$ cat src/rtl/rv_pkg.sv
// Shared definitions for the valid/ready packing family: default sizes,
// the counter-width helper and the lane-mask generator.
package rv_pkg;

  localparam int WD_DEF = 4;
  localparam int N_DEF  = 4;

  // Bits needed to index v lanes (v >= 2).
  function automatic int clog2(input int v);
    int r;
    r = 0;
    while ((1 << r) < v) r++;
    return r;
  endfunction

  // Keep-mask bit for one lane: lanes 0..cnt hold real data.
  function automatic logic lane_mask(input int cnt, input int lane);
    return (lane <= cnt);
  endfunction

endpackage

$ cat src/rtl/rv_pack_if.sv
// Narrow-beat input stream plus wide-word output stream of the packer.
// master = the side that feeds beats and drains words, slave = the packer.
interface rv_pack_if #(
  parameter int WD = rv_pkg::WD_DEF,
  parameter int N  = rv_pkg::N_DEF
);
  logic [WD-1:0]   datain;
  logic            datain_val;
  logic            datain_last;
  logic            datain_rdy;
  logic [WD*N-1:0] dataout;
  logic [N-1:0]    dataout_keep;
  logic            dataout_val;
  logic            dataout_rdy;

  modport master (
    output datain, datain_val, datain_last, dataout_rdy,
    input  datain_rdy, dataout, dataout_keep, dataout_val
  );

  modport slave (
    input  datain, datain_val, datain_last, dataout_rdy,
    output datain_rdy, dataout, dataout_keep, dataout_val
  );
endinterface

$ cat src/rtl/rv_pack_acc.sv
// Beat counter, lane accumulator and merge/keep generation for rv_pack.
// The merged word is combinational: stored lanes below cnt, the live beat
// in lane cnt, zeros above.
module rv_pack_acc
  import rv_pkg::*;
#(
  parameter int WD = WD_DEF,
  parameter int N  = N_DEF
) (
  input  logic            clk,
  input  logic            rst,
  input  logic            beat_en_i,
  input  logic [WD-1:0]   beat_i,
  input  logic            last_i,
  output logic [WD*N-1:0] word_o,
  output logic [N-1:0]    keep_o,
  output logic            complete_o
);
  localparam int CW = clog2(N);

  logic [CW-1:0]          cnt_q, cnt_d;
  logic [N-2:0][WD-1:0]   acc_q, acc_d;

  assign complete_o = last_i || (cnt_q == CW'(N - 1));

  // Next counter/accumulator: store a non-completing beat, clear on completion.
  always_comb begin
    cnt_d = cnt_q;
    acc_d = acc_q;
    if (beat_en_i) begin
      if (complete_o) begin
        cnt_d = '0;
        acc_d = '0;
      end else begin
        cnt_d = cnt_q + 1'b1;
        for (int i = 0; i < N - 1; i++) begin
          if (32'(cnt_q) == i) acc_d[i] = beat_i;
        end
      end
    end
  end

  // Counter and accumulator state; reset discards any partial word.
  always_ff @(posedge clk or negedge rst) begin
    if (!rst) begin
      cnt_q <= '0;
      acc_q <= '0;
    end else begin
      cnt_q <= cnt_d;
      acc_q <= acc_d;
    end
  end

  genvar gi;
  generate
    for (gi = 0; gi < N; gi++) begin : g_lane
      if (gi < N - 1) begin : g_stored
        assign word_o[gi*WD +: WD] = (32'(cnt_q) == gi) ? beat_i :
                                     (lane_mask(32'(cnt_q), gi) ? acc_q[gi] : '0);
      end else begin : g_top
        // The top lane is never stored: it only ever carries the live beat.
        assign word_o[gi*WD +: WD] = (32'(cnt_q) == gi) ? beat_i : '0;
      end
      assign keep_o[gi] = lane_mask(32'(cnt_q), gi);
    end
  endgenerate

endmodule

$ cat src/rtl/rv_pack.sv
// Packs n consecutive wd-bit beats into one registered wd*n-bit word with a
// lane keep mask; datain_last closes a word early.
module rv_pack
  import rv_pkg::*;
#(
  parameter int WD = WD_DEF,
  parameter int N  = N_DEF
) (
  input  logic     clk,
  input  logic     rst,
  rv_pack_if.slave bus
);
  logic            rdy;
  logic            accept;
  logic            take;
  logic            complete;
  logic [WD*N-1:0] merged;
  logic [N-1:0]    merged_keep;

  logic [WD*N-1:0] data_q, data_d;
  logic [N-1:0]    keep_q, keep_d;
  logic            val_q, val_d;

  // The slot is free when empty or being drained this cycle.
  assign rdy    = !val_q || bus.dataout_rdy;
  assign accept = bus.datain_val && rdy;
  assign take   = val_q && bus.dataout_rdy;

  rv_pack_acc #(.WD(WD), .N(N)) u_acc (
    .clk        (clk),
    .rst        (rst),
    .beat_en_i  (accept),
    .beat_i     (bus.datain),
    .last_i     (bus.datain_last),
    .word_o     (merged),
    .keep_o     (merged_keep),
    .complete_o (complete)
  );

  // Output slot: a completing beat wins over a take so the new word replaces the old.
  always_comb begin
    data_d = data_q;
    keep_d = keep_q;
    val_d  = val_q;
    if (accept && complete) begin
      data_d = merged;
      keep_d = merged_keep;
      val_d  = 1'b1;
    end else if (take) begin
      val_d  = 1'b0;
    end
  end

  // Output register; reset drops any pending word immediately.
  always_ff @(posedge clk or negedge rst) begin
    if (!rst) begin
      data_q <= '0;
      keep_q <= '0;
      val_q  <= 1'b0;
    end else begin
      data_q <= data_d;
      keep_q <= keep_d;
      val_q  <= val_d;
    end
  end

  assign bus.datain_rdy   = rdy;
  assign bus.dataout      = data_q;
  assign bus.dataout_keep = keep_q;
  assign bus.dataout_val  = val_q;

endmodule

$ cat src/flat_wrapper.sv
// flat-port wrapper written by rule: the top's interface ports become plain ports
module rv_pack_flat import rv_pkg::*;
#(
  parameter int WD = WD_DEF,
  parameter int N  = N_DEF
)
  (clk, rst, bus_datain, bus_datain_val, bus_datain_last, bus_dataout_rdy, bus_datain_rdy, bus_dataout, bus_dataout_keep, bus_dataout_val);
  rv_pack_if #(.WD(WD), .N(N)) bus_i ();
  input  logic clk;
  input  logic rst;
  input wire logic [$bits(bus_i.datain)-1:0] bus_datain;
  input wire logic [$bits(bus_i.datain_val)-1:0] bus_datain_val;
  input wire logic [$bits(bus_i.datain_last)-1:0] bus_datain_last;
  input wire logic [$bits(bus_i.dataout_rdy)-1:0] bus_dataout_rdy;
  output wire logic [$bits(bus_i.datain_rdy)-1:0] bus_datain_rdy;
  output wire logic [$bits(bus_i.dataout)-1:0] bus_dataout;
  output wire logic [$bits(bus_i.dataout_keep)-1:0] bus_dataout_keep;
  output wire logic [$bits(bus_i.dataout_val)-1:0] bus_dataout_val;
  assign bus_i.datain = bus_datain;
  assign bus_i.datain_val = bus_datain_val;
  assign bus_i.datain_last = bus_datain_last;
  assign bus_i.dataout_rdy = bus_dataout_rdy;
  assign bus_datain_rdy = bus_i.datain_rdy;
  assign bus_dataout = bus_i.dataout;
  assign bus_dataout_keep = bus_i.dataout_keep;
  assign bus_dataout_val = bus_i.dataout_val;
  rv_pack #(.WD(WD), .N(N)) u_core (.clk(clk), .rst(rst), .bus(bus_i));
endmodule
$ cat config.mk
export PLATFORM = asap7
export DESIGN_NAME = rv_pack_flat
export DESIGN_NICKNAME = d
export VERILOG_FILES = /design/src/rtl/rv_pkg.sv /design/src/rtl/rv_pack_if.sv /design/src/rtl/rv_pack_acc.sv /design/src/rtl/rv_pack.sv /design/src/flat_wrapper.sv
export SDC_FILE = /design/constraint.sdc
export NUM_CORES = 1
export LEC_CHECK = 0
export BUFFER_PORTS_ARGS = -buffer_cell BUFx4_ASAP7_75t_R
export CAP_MARGIN = 20
export CORE_MARGIN = 1
export CORE_UTILIZATION = 51
export CORNER = WC
export CTS_BUF_LIST = BUFx16f_ASAP7_75t_R
export CTS_CLUSTER_DIAMETER = 40
export DETAILED_ROUTE_END_ITERATION = 6
export GPL_ROUTABILITY_DRIVEN = 1
export PLACE_DENSITY = 0.88
export REMOVE_ABC_BUFFERS = 1
export SYNTH_ARGS = -nofsm -noshare
export SYNTH_HDL_FRONTEND = slang
export SYNTH_SLANG_ARGS = --single-unit
$ cat constraint.sdc
# times in ps, capacitances in fF
create_clock -name clk -period 320 [get_ports clk]
set_input_delay 64 -clock clk [delete_from_list [all_inputs] [get_ports clk]]
set_output_delay 64 -clock clk [all_outputs]
set_load 5 [all_outputs]
# Word-level counts from Yosys, hierarchy flattened
# Cells that the tools add are included.
# classes
n_addsub	1
n_mux	12
n_eq_ne	3
n_lt_le_gt_ge	3
reduce_logical	12
# ops
cell	n
2-to-1 mux 4 bit	8
2-to-1 mux 12 bit	1
nonzero test 2 bit	3
equality test 2 bit, second input constant	2
<= comparator 2 bit, first input constant	2
AND reduction 2 bit	2
logical AND 1 bit	3
adder 2 x 1 -> 2 bit, second input constant	1
equality test 2 x 1 -> 1 bit, second input constant	1
<= comparator 1 x 2 -> 1 bit, first input constant	1
logical NOT 2 bit	1
logical OR 1 bit	2
2-to-1 mux 1 bit	2
2-to-1 mux 2 bit	1
logical NOT 1 bit	1
# word_totals
input_bits	9
output_inout_bits	22
register_bits	35

# Longest topological paths before layout
# Gate-level depths: netlist (run 1).
# depth
ltp_word	5
ltp_mapped	6
mapped_depth_nobuf	4

# Modules after synthesis
# A second synthesis (run 1) with hierarchy kept.
# unflattened
cells_unflattened	193
hier_area_um2	27.789
# by_module_without_submodules
module	seq_area_each_um2	cells_each	instances	area_each_um2
rv_pack_acc	5.307	100	1	14.070
rv_pack	7.961	93	1	13.720

# Least setup slack after synthesis (run 1)
# Ideal clock, no wire load.
# synth_path
path_type	flip-flop to flip-flop
startpoint	register u_core.u_acc.cnt_q[0]
endpoint	register u_core.data_q[4], in the netlist u_core.bus.dataout[4]
path_stages_with_launch	5
t_required_ps	285.4
period_less_slack_ps	318.9
arrival_ps	284.2
setup_slack_ps	1.1
setup_time_ps	34.6
path_buffers	0
cell_sequence	DFFASRHQNx1 > INVx1 > AND2x2 > AO221x1 > OA21x2
# synth_between
elab_chain_len	3
elab_cells_between_ends	7
# synth_rtl
element	line_no	source
start, declared	rv_pack_acc.sv:21	logic [CW-1:0] cnt_q, cnt_d;
start signal, assigned	rv_pack_acc.sv:49	cnt_q <= cnt_d;
<= comparator 1 x 2 -> 1 bit / equality test 2 bit (equally long branches)	rv_pkg.sv:18, rv_pack_acc.sv:24	
2-to-1 mux 4 bit / logical OR 1 bit (equally long branches)	rv_pack_acc.sv:59, rv_pack_acc.sv:24	
2-to-1 mux 4 bit / logical AND 1 bit (equally long branches)	rv_pack_acc.sv:58, rv_pack.sv:45	
end signal, assigned	rv_pack.sv:61	data_q <= data_d;
end, declared	rv_pack.sv:20	logic [WD*N-1:0] data_q, data_d;
# Several ways; a longest one is shown, not always the timed one.
# A chain may end at the register's enable or synchronous reset.

# Final worst setup path (run 1)
# layout_path
startpoint	register u_core.val_q, in the netlist u_core.bus.dataout_val
endpoint	output port bus_datain_rdy
# layout_between
elab_chain_len	2
# layout_rtl
element	line_no	source
start, declared	rv_pack.sv:22	logic val_q, val_d;
start signal, assigned	rv_pack.sv:63	val_q <= val_d;
logical NOT 1 bit	rv_pack.sv:25	assign rdy = !val_q || bus.dataout_rdy;
logical OR 1 bit	rv_pack.sv:25	
end, declared	flat_wrapper.sv:15	output wire logic [$bits(bus_i.datain_rdy)-1:0] bus_datain_rdy;
# No other way between the ends.

==> impl_metrics.py, run 1 <==
metrics = {
    "floorplan": {
        "fp.coreArea_um2": 47.0,
        "num_rows": 25,
        "fp.dieW_um": 9.01,
        "start_util": 0.534,
        "ios": 31,
        "die_h_um": 9.01,
        "dieArea_um2": 81.3,
    },
    "placed_design": {
        "port_buffers": 30,
        "place.detailed.hpwl_um": 349,
        "gp_congestion": 0.505,
        "place_inst": 287,
    },
    "grt": {
        "grt_pass1_wl_um": 775,
        "grt_pass1_vias": 1704,
        "grt_start_max_net_pins": 36,
        "overflow": 0,
        "grt.total_usage": 0.0772,
    },
    "critical_path": {
        "critical_path.top_delay_family": "flip-flops",
        "crit_arrival_ps": 262,
        "crit_fanout": 3,
        "start_kind": "register",
        "endpoint_kind": "output pin",
        "cp.required_ps": 256,
        "cpPeakStageDelay_ps": 93,
        "path_cells": "BUFx3 -> OR2x6 -> BUFx12f",
        "slowest_stage": "DFFASRHQNx1",
        "cp_num_buf_inv": 2,
        "path_class": "reg2out",
    },
    "synthesis": {
        "synth_cell_type_count": 24,
        "yosysTopAreaCell": "DFFASRHQNx1",
        "synth.area.top_cells": "DFFASRHQNx1 53%, OA21x2 6.5%, INVx1 5.6%",
        "synth_top_area_share": 0.529,
        "yosysSeqAreaShare": 0.529,
        "syn_avg_cell_area_um2": 0.149,
        "netlist_instances": 168,
        "ys_seq_elements": 35,
        "yosysWarnings": 1,
        "netlist_area_um2": 25.1,
    },
    "route": {
        "ant_nets": 0,
        "dr.pass1.iters": 4,
        "route.detailed.drc": 0,
        "wl_m2_um": 146,
        "vias": 1798,
        "post_drt_wl_per_cell_um": 1.57,
        "route.m3.wl_um": 242,
        "route.m4.wl_um": 67,
        "viasPerCell": 5.99,
        "routed_wl_um": 472,
        "drt_iter0_drc": 44,
    },
    "sta": {
        "clock.fmax_mhz": 3060,
        "setup_violations": 5,
        "rsz0062_at_grt": "yes",
        "finalCritPeriodShare": 1.02,
        "worst_slack_ps": -6.37,
        "skew_ps": 3.01,
        "slew_headroom": 0.609,
        "tightest_slew_ps": 125,
        "final.min_clock_period_ps": 326,
        "hold_viol_final": 0,
        "maxSlewViolCount": 0,
    },
    "cts": {
        "cts_max_level": 2,
        "ctsRootBufferMaster": "BUFx16f",
        "cts.reportedPaths.clkPinSlew_ps": 14,
        "hold_buffers": 0,
        "cts_tree": "built",
        "clock_sink_count": 35,
        "clock_latency_ps": 55,
        "cts_buffers": 5,
        "cts_buffer_depth": 2,
    },
    "power_and_ir_drop": {
        "swShare": 0.331,
        "ir_drop_mv": 3.77,
        "comb_power_share": 0.416,
        "powerDensity_mw_per_mm2": 13300,
        "internal_power_mw": 0.305,
        "switchingPower_mw": 0.151,
        "pwr-share-clk": 0.276,
        "leakagePower_nw": 349,
        "pwr-share-seq": 0.308,
    },
    "run": {
        "drv_cap": 0,
    },
    "finish": {
        "fin_util": 0.727,
        "final.fill_count": 234,
        "diodes": 0,
        "area_growth_pct": 36.3,
        "final_nets": 258,
        "multi_input_area_um2": 9.01,
        "regArea_um2": 13.3,
        "fin_cells": 300,
        "drive_gt1_frac": 0.396,
    },
    "worst_hold_path": {
        "min_path_type": "in2async",
    },
    "run_status": {
        "status": "complete, but fails checks",
        "violations": "setup timing",
    },
}
[worst paths after layout]
path / slack [ps] / cells past startpoint / startpoint / endpoint
max: -6 / 3 / u_core.bus.dataout_val$_DFFE_PN0P_ / bus_datain_rdy
min: 34 / 1 / rst / u_core.bus.dataout_keep[0]$_DFFE_PN0P_
max reg2reg: -2 / 5 / u_core.u_acc.cnt_q[1]$_DFFE_PN0P_ / u_core.bus.dataout[7]$_DFFE_PN0P_
min reg2reg: 83 / 1 / u_core.bus.dataout_keep[0]$_DFFE_PN0P_ / u_core.bus.dataout_keep[0]$_DFFE_PN0P_
max in group asynchronous: 252 / 1 / rst / u_core.bus.dataout[10]$_DFFE_PN0P_
min in group clk: 65 / 2 / bus_datain[0] / u_core.u_acc.acc_q[8]$_DFFE_PN0P_
[cells in the mapped netlist (all sizes together)]
library cell,count
DFFASRHQN,35
OA21,16
OAI22,1
TIEHI,1
OR2,1
AO22,4
AND2,8
BUF,17
OAI21,1
OR3,4
NOR2,10
INV,32
AND3,6
AO21,11
AO221,8
AO32,9
NAND2,4
[through the flow]
stage          cell area [um2]  setup WS, ps  TNS [ps]  total power [mW]  hold slack, ps
6_report                  34.2         -6.37     -14.1             0.456            33.8
5_1_grt                   34.2         -12.9     -95.0             0.470            37.7
4_1_cts                   33.8         -5.86     -6.64             0.453            37.1
3_5_place_dp              31.3         -12.9      -123             0.320            82.9
3_3_place_gp              31.3         -3.88     -37.3             0.318            80.4
2_1_floorplan             24.9         -86.1     -1445             0.255            35.8
[metal layers]
| metal | share of wire | global-route usage | vias up |
|---|---|---|---|
| M7 | 0 | 0 | - |
| M1 | - | - | 679 |
| M5 | 0.034 | 0.0262 | 0 |
| M4 | 0.14 | 0.0339 | 19 |
| M3 | 0.51 | 0.155 | 135 |
| M2 | 0.31 | 0.164 | 965 |
| M6 | 0 | 0 | 0 |
[power by group through the flow]
stage / sequential, mW / combinational, mW / clock (mW)
detailed placement: 0.142 / 0.179 / 0
global placement: 0.141 / 0.177 / 0
floorplan: 0.143 / 0.113 / 0
finish: 0.141 / 0.189 / 0.126
global route: 0.142 / 0.197 / 0.131
CTS: 0.141 / 0.185 / 0.127
[what timing repair did]
item	CTS	global route
resized for setup	12	7
pin swaps	0	5
setup buffers	2	3
setup endpoints to repair	22	19
hold endpoints to repair	0	0
[registers in the layout (all words and copies together) (netlist names)]
name	flops
u_core.bus.dataout_keep	4
u_core.bus.dataout_val	1
u_core.u_acc.acc_q	12
u_core.u_acc.cnt_q	2
u_core.bus.dataout	16
[cells in the final DEF, fill, tap and decap left out, types with 2 or more instances in the layout]
cell,count
AND3x1,4
BUFx2,13
BUFx4,29
INVx1,32
BUFx6f,6
AO22x2,4
BUFx16f,5
AND2x2,6
INVx2,2
AO221x1,8
DFFASRHQNx1,35
BUFx3,8
AO21x1,10
AO32x1,9
TIEHIx1,35
OA21x2,16
OR3x1,4
NAND2x1,3
NOR2x1,9
AND2x4,2
[layout make-up]
| class | count | area share |
|---|---|---|
| tie cells | 35 | 0.0448 |
| repair buffers | 57 | 0.168 |
| clock inverters | 3 | 0.00426 |
| multi-input cells | 83 | 0.263 |
| well taps | 50 | 0.0426 |
| flip-flops and latches | 35 | 0.388 |
| inverters | 32 | 0.0422 |
| clock buffers | 5 | 0.0469 |
[logic make-up (layout without fill, tap and decap cells)]
kind of cell | Yosys count | in the layout | synth area share
compound gates | 50 | 50 | 0.226
buf+inv | 49 | 97 | 0.121
flops | 35 | 35 | 0.529
simple gates | 33 | 33 | 0.122
other cells | 1 | 35 | 0.00174
No activity file was read; power rests on OpenSTA's default activity.
==> run 2: changes to the inputs <==
Settings changed: CORE_UTILIZATION 51 to 61, PLACE_DENSITY 0.88 to 0.95.
Clock period 320 ps to 380 ps, I/O delays scaled along.
==> run 2 against run 1 <==
The flow now finishes without violations. Clock-buffer cell count stayed put. Die area is 13% lower. Critical endpoint is now u_core.bus.dataout_keep[1]$_DFFE_PN0P_. Critical path type is now reg2reg. Final cell count is 8.0% lower. Worst hold slack better by 14 ps.
==> impl_metrics.py, run 2 (same netlist as run 1, synthesis figures left out) <==
metrics = {
    "route": {
        "vias": 1766,
        "viasPerCell": 6.40,
        "route.detailed.drc": 0,
        "drt_iter0_drc": 37,
        "ant_nets": 0,
        "routed_wl_um": 468,
        "dr.pass1.iters": 3,
        "post_drt_wl_per_cell_um": 1.70,
    },
    "sta": {
        "finalCritPeriodShare": 0.940,
        "clock.fmax_mhz": 2800,
        "hold_viol_final": 0,
        "skew_ps": 2.59,
        "slew_headroom": 0.624,
        "rsz0062_at_grt": "no",
        "maxSlewViolCount": 0,
        "tightest_slew_ps": 120,
        "setup_violations": 0,
        "final.min_clock_period_ps": 357,
    },
    "critical_path": {
        "ff2ff_setup_slack_ps": 23,
        "cpMostUsedCell": "OA21x2",
        "crit_fanout": 15,
        "crit_start": "u_core.u_acc.cnt_q[0]$_DFFE_PN0P_",
        "endpoint_kind": "register",
        "start_kind": "register",
        "rr_endpoint": "u_core.bus.dataout_keep[1]$_DFFE_PN0P_",
        "path_cells": "NOR2x2 -> BUFx2 -> OA21x2 -> NAND2x1 -> OA21x2",
        "ff2ff_path_depth": 5,
        "crit_arrival_ps": 378,
        "slowest_stage": "DFFASRHQNx1",
        "cp_num_buf_inv": 1,
        "cpPeakStageDelay_ps": 108,
        "cp.required_ps": 401,
        "path_class": "reg2reg",
        "r2r_start": "u_core.u_acc.cnt_q[0]$_DFFE_PN0P_",
        "critical_path.top_delay_family": "flip-flops",
        "crit_end": "u_core.bus.dataout_keep[1]$_DFFE_PN0P_",
        "cp_num_cells": 5,
    },
    "finish": {
        "fin_cells": 276,
        "area_growth_pct": 26.4,
        "fin_util": 0.801,
        "final_nets": 240,
        "diodes": 0,
        "drive_gt1_frac": 0.330,
        "mostFrequentLayoutCells": "35 x DFFASRHQNx1, 35 x TIEHIx1, 33 x INVx1",
        "final.fill_count": 178,
        "largest_reg_flops": 16,
    },
    "floorplan": {
        "num_rows": 23,
        "die_h_um": 8.41,
        "dieArea_um2": 70.8,
        "ios": 31,
        "start_util": 0.634,
        "fp.dieW_um": 8.41,
        "fp.coreArea_um2": 39.6,
    },
    "cts": {
        "cts.reportedPaths.clkPinSlew_ps": 13,
        "clock_sink_count": 35,
        "cts_buffer_depth": 2,
        "cts_buffers": 5,
        "hold_buffers": 0,
        "ctsResizeCount": 0,
        "cts_setup_buffers": 0,
        "cts_tree": "built",
        "cts_max_level": 2,
        "clock_latency_ps": 54,
        "ctsRootBufferMaster": "BUFx16f",
    },
    "power_and_ir_drop": {
        "swShare": 0.334,
        "powerDensity_mw_per_mm2": 11500,
        "switchingPower_mw": 0.122,
        "p_total_mw": 0.365,
        "pwr-share-clk": 0.282,
        "ir_drop_mv": 4.62,
        "pwr-share-seq": 0.325,
        "comb_power_share": 0.393,
        "leakagePower_nw": 302,
        "internal_power_mw": 0.243,
    },
    "grt": {
        "grt_pass1_vias": 1565,
        "grt.total_usage": 0.0883,
        "overflow": 0,
        "grt_start_max_net_pins": 36,
        "grt_pass1_wl_um": 750,
    },
    "placed_design": {
        "gp_congestion": 0.510,
        "place_inst": 270,
        "port_buffers": 30,
        "place.detailed.hpwl_um": 338,
    },
    "run": {
        "drv_cap": 0,
    },
    "run_status": {
        "status": "finished, final reports clean",
    },
    "worst_hold_path": {
        "min_path_type": "in2async",
    },
}
## run 2: changes by cell type in the layout (fill, tap and decap cells not counted), moves of 2 or more
cell    delta
AND3x1     +2
BUFx2      -5
BUFx3      -8
BUFx6f     -5
INVx2      -2
## run 2: cell type report
type | count | area (um2) | area share
Clock buffer | 5 | 1.60 | 0.0506
Clock inverter | 1 | 0.0437 | 0.00138
Inverter | 32 | 1.40 | 0.0441
Multi-Input combinational cell | 83 | 8.73 | 0.275
Sequential cell | 35 | 13.3 | 0.418
Tap cell | 46 | 1.34 | 0.0423
Tie cell | 35 | 1.53 | 0.0483
Timing Repair Buffer | 39 | 3.79 | 0.120
## run 2: metal layers
metal  up-vias  track usage  part of all wire  wire [um]
M1         641            -                 -          -
M3         131        0.175              0.51        239
M4          20       0.0360              0.13         60
M7           -            0                 0          0
M5           0       0.0410             0.047         22
M6           0            0                 0          0
M2         974        0.184              0.31        145
## run 2: how the worst min path moves through the flow
stage	from	end	slack, ps	cells past startpoint
detailed placement	u_core.bus.dataout_keep[0]$_DFFE_PN0P_	u_core.bus.dataout_keep[0]$_DFFE_PN0P_	82	1
floorplan	rst	u_core.bus.dataout[0]$_DFFE_PN0P_	48	0
finish	rst	u_core.bus.dataout[15]$_DFFE_PN0P_	48	1
CTS	rst	u_core.bus.dataout[14]$_DFFE_PN0P_	49	1
global placement	u_core.bus.dataout_keep[0]$_DFFE_PN0P_	u_core.bus.dataout_keep[0]$_DFFE_PN0P_	81	1
global route	rst	u_core.bus.dataout[14]$_DFFE_PN0P_	49	1
## run 2: worst register-to-register path, delay by kind of cell (launching register included)
family,cells,stage delay [ps]
buf+inv,1,44
compound gates,2,107
flops,1,108
simple gates,2,66
## run 2: stage by stage
step	TNS [ps]	area, um2	hold slack, ps	worst slack (ps)
6_report	0	31.7	48.1	22.9
5_1_grt	0	31.7	49.3	9.80
4_1_cts	0	31.7	48.8	25.1
3_5_place_dp	0	30.1	82.5	26.4
3_3_place_gp	0	30.1	81.2	31.7
2_1_floorplan	-210	24.9	47.8	-26.1
## run 2: power by group through the flow
stage / clock [mW] / combinational, mW / sequential, mW
2_1_floorplan: 0 / 0.0950 / 0.120
3_3_place_gp: 0 / 0.141 / 0.119
3_5_place_dp: 0 / 0.143 / 0.119
4_1_cts: 0.103 / 0.143 / 0.119
5_1_grt: 0.106 / 0.149 / 0.120
6_report: 0.103 / 0.143 / 0.119
==> run 3: changes to the inputs <==
Settings changed: CTS_BUF_LIST BUFx16f_ASAP7_75t_R to default.
==> run 3 against run 2 <==
Critical path depth fell by 3. Power fell by 19%. Utilization decreased by 3.1 points. Clock skew rose by 3.3 ps. Final cell count unchanged. Combinational power hardly changed. Flip-flop and latch count unchanged. Sequential power is essentially flat. Register-to-register slack worse by 2 ps. Wire length fell by 3.6%. First-iteration DRC count grew 2.7%. Highest routed layer unchanged.
==> impl_metrics.py, run 3 (same netlist as run 1, synthesis figures left out) <==
metrics = {
    "floorplan": {
        "start_util": 0.634,
        "ios": 31,
        "die_h_um": 8.41,
        "fp.dieW_um": 8.41,
        "fp.coreArea_um2": 39.6,
        "num_rows": 23,
        "dieArea_um2": 70.8,
    },
    "cts": {
        "cts_buffer_depth": 2,
        "hold_buffers": 0,
        "cts_buffers": 5,
        "cts_max_level": 2,
        "clock_latency_ps": 75,
        "cts_tree": "built",
        "ctsRootBufferMaster": "BUFx2",
        "cts_setup_buffers": 0,
        "cts.reportedPaths.clkPinSlew_ps": 43,
        "ctsResizeCount": 0,
        "clock_sink_count": 35,
    },
    "sta": {
        "hold_viol_final": 0,
        "tightest_slew_ps": 121,
        "timing.hold.ws_ps": 15.6,
        "rsz0062_at_grt": "no",
        "skew_ps": 5.88,
        "final.min_clock_period_ps": 366,
        "finalCritPeriodShare": 0.964,
        "worst_slack_ps": 13.6,
        "maxSlewViolCount": 0,
        "clock.fmax_mhz": 2730,
        "slew_headroom": 0.623,
        "setup_violations": 0,
    },
    "critical_path": {
        "path_class": "reg2out",
        "start_kind": "register",
        "cp.required_ps": 304,
        "crit_arrival_ps": 290,
        "crit_fanout": 3,
        "endpoint_kind": "output pin",
    },
    "power_and_ir_drop": {
        "switchingPower_mw": 0.114,
        "pwr-share-seq": 0.395,
        "leakagePower_nw": 272,
        "pwr-share-clk": 0.125,
        "internal_power_mw": 0.183,
        "ir_drop_mv": 2.98,
        "comb_power_share": 0.480,
        "p_total_mw": 0.297,
        "swShare": 0.383,
        "powerDensity_mw_per_mm2": 9740,
    },
    "route": {
        "post_drt_wl_per_cell_um": 1.63,
        "routed_wl_um": 451,
        "dr.pass1.iters": 4,
        "route.detailed.drc": 0,
        "ant_nets": 0,
        "route.m4.wl_um": 55,
        "wl_m2_um": 146,
        "route.m3.wl_um": 227,
        "viasPerCell": 6.29,
        "drt_iter0_drc": 38,
        "vias": 1736,
    },
    "placed_design": {
        "port_buffers": 30,
        "place.detailed.hpwl_um": 338,
        "gp_congestion": 0.510,
        "dp_slack_ps": 26.4,
        "place_inst": 270,
        "placed_cell_area_um2": 30.1,
    },
    "finish": {
        "largest_reg_flops": 16,
        "diodes": 0,
        "final_nets": 240,
        "regArea_um2": 13.3,
        "area_growth_pct": 21.6,
        "stdcell_area_um2": 30.5,
        "drive_gt1_frac": 0.335,
        "multi_input_area_um2": 8.73,
        "final.fill_count": 196,
        "fin_cells": 276,
        "mostFrequentLayoutCells": "35 x DFFASRHQNx1, 35 x TIEHIx1, 32 x INVx1",
    },
    "grt": {
        "grt_pass1_vias": 1571,
        "grt_start_max_net_pins": 36,
        "grt.total_usage": 0.0851,
        "overflow": 0,
        "grt_pass1_wl_um": 733,
    },
    "run": {
        "drv_cap": 0,
    },
    "run_status": {
        "status": "finished, final reports clean",
    },
    "worst_hold_path": {
        "min_path_type": "in2async",
    },
}
run 3: worst paths after layout:
path | start | end | slack [ps] | cells after the start
min in group clk | bus_dataout_rdy | u_core.bus.dataout_val$_DFFE_PN0P_ | 47 | 3
max reg2reg | u_core.u_acc.cnt_q[0]$_DFFE_PN0P_ | u_core.bus.dataout_keep[1]$_DFFE_PN0P_ | 21 | 5
min reg2reg | u_core.bus.dataout_keep[0]$_DFFE_PN0P_ | u_core.bus.dataout_keep[0]$_DFFE_PN0P_ | 82 | 1
min | rst | u_core.bus.dataout[14]$_DFFE_PN0P_ | 16 | 1
max in group asynchronous | rst | u_core.bus.dataout[9]$_DFFE_PN0P_ | 326 | 1
max | u_core.bus.dataout_val$_DFFE_PN0P_ | bus_datain_rdy | 14 | 2
run 3: worst max-delay path, cell delays in order, from the launching register on:
cell and delay [ps]:
DFFASRHQNx1 109, OR2x2 54, BUFx4 52
run 3: layer usage:
layer	vias to the layer above	GRT usage	part of all wire
M1	641	-	-
M2	947	0.177	0.32
M3	124	0.169	0.50
M4	24	0.0360	0.12
M5	0	0.0384	0.047
M6	0	0	0
M7	-	0	0
run 3: area by class of cell:
| type | count | area share |
|---|---|---|
| flip-flops and latches | 35 | 0.435 |
| multi-input cells | 83 | 0.286 |
| repair buffers | 39 | 0.124 |
| tie cells | 35 | 0.0502 |
| inverters | 32 | 0.0459 |
| well taps | 46 | 0.0440 |
| clock buffers | 6 | 0.0143 |
run 3: through the flow:
step | setup TNS [ps] | util
after global routing | 0 | 0.771
final | 0 | 0.771
after global placement | 0 | 0.760
after floorplan | -210 | -
after CTS | 0 | 0.771
after detailed placement | 0 | 0.760
run 3: power groups by stage:
stage | combinational [mW] | sequential (mW) | clock [mW]
6_report | 0.143 | 0.117 | 0.0370
5_1_grt | 0.148 | 0.118 | 0.0403
3_5_place_dp | 0.143 | 0.119 | 0
3_3_place_gp | 0.141 | 0.119 | 0
4_1_cts | 0.143 | 0.117 | 0.0375
2_1_floorplan | 0.0950 | 0.120 | 0
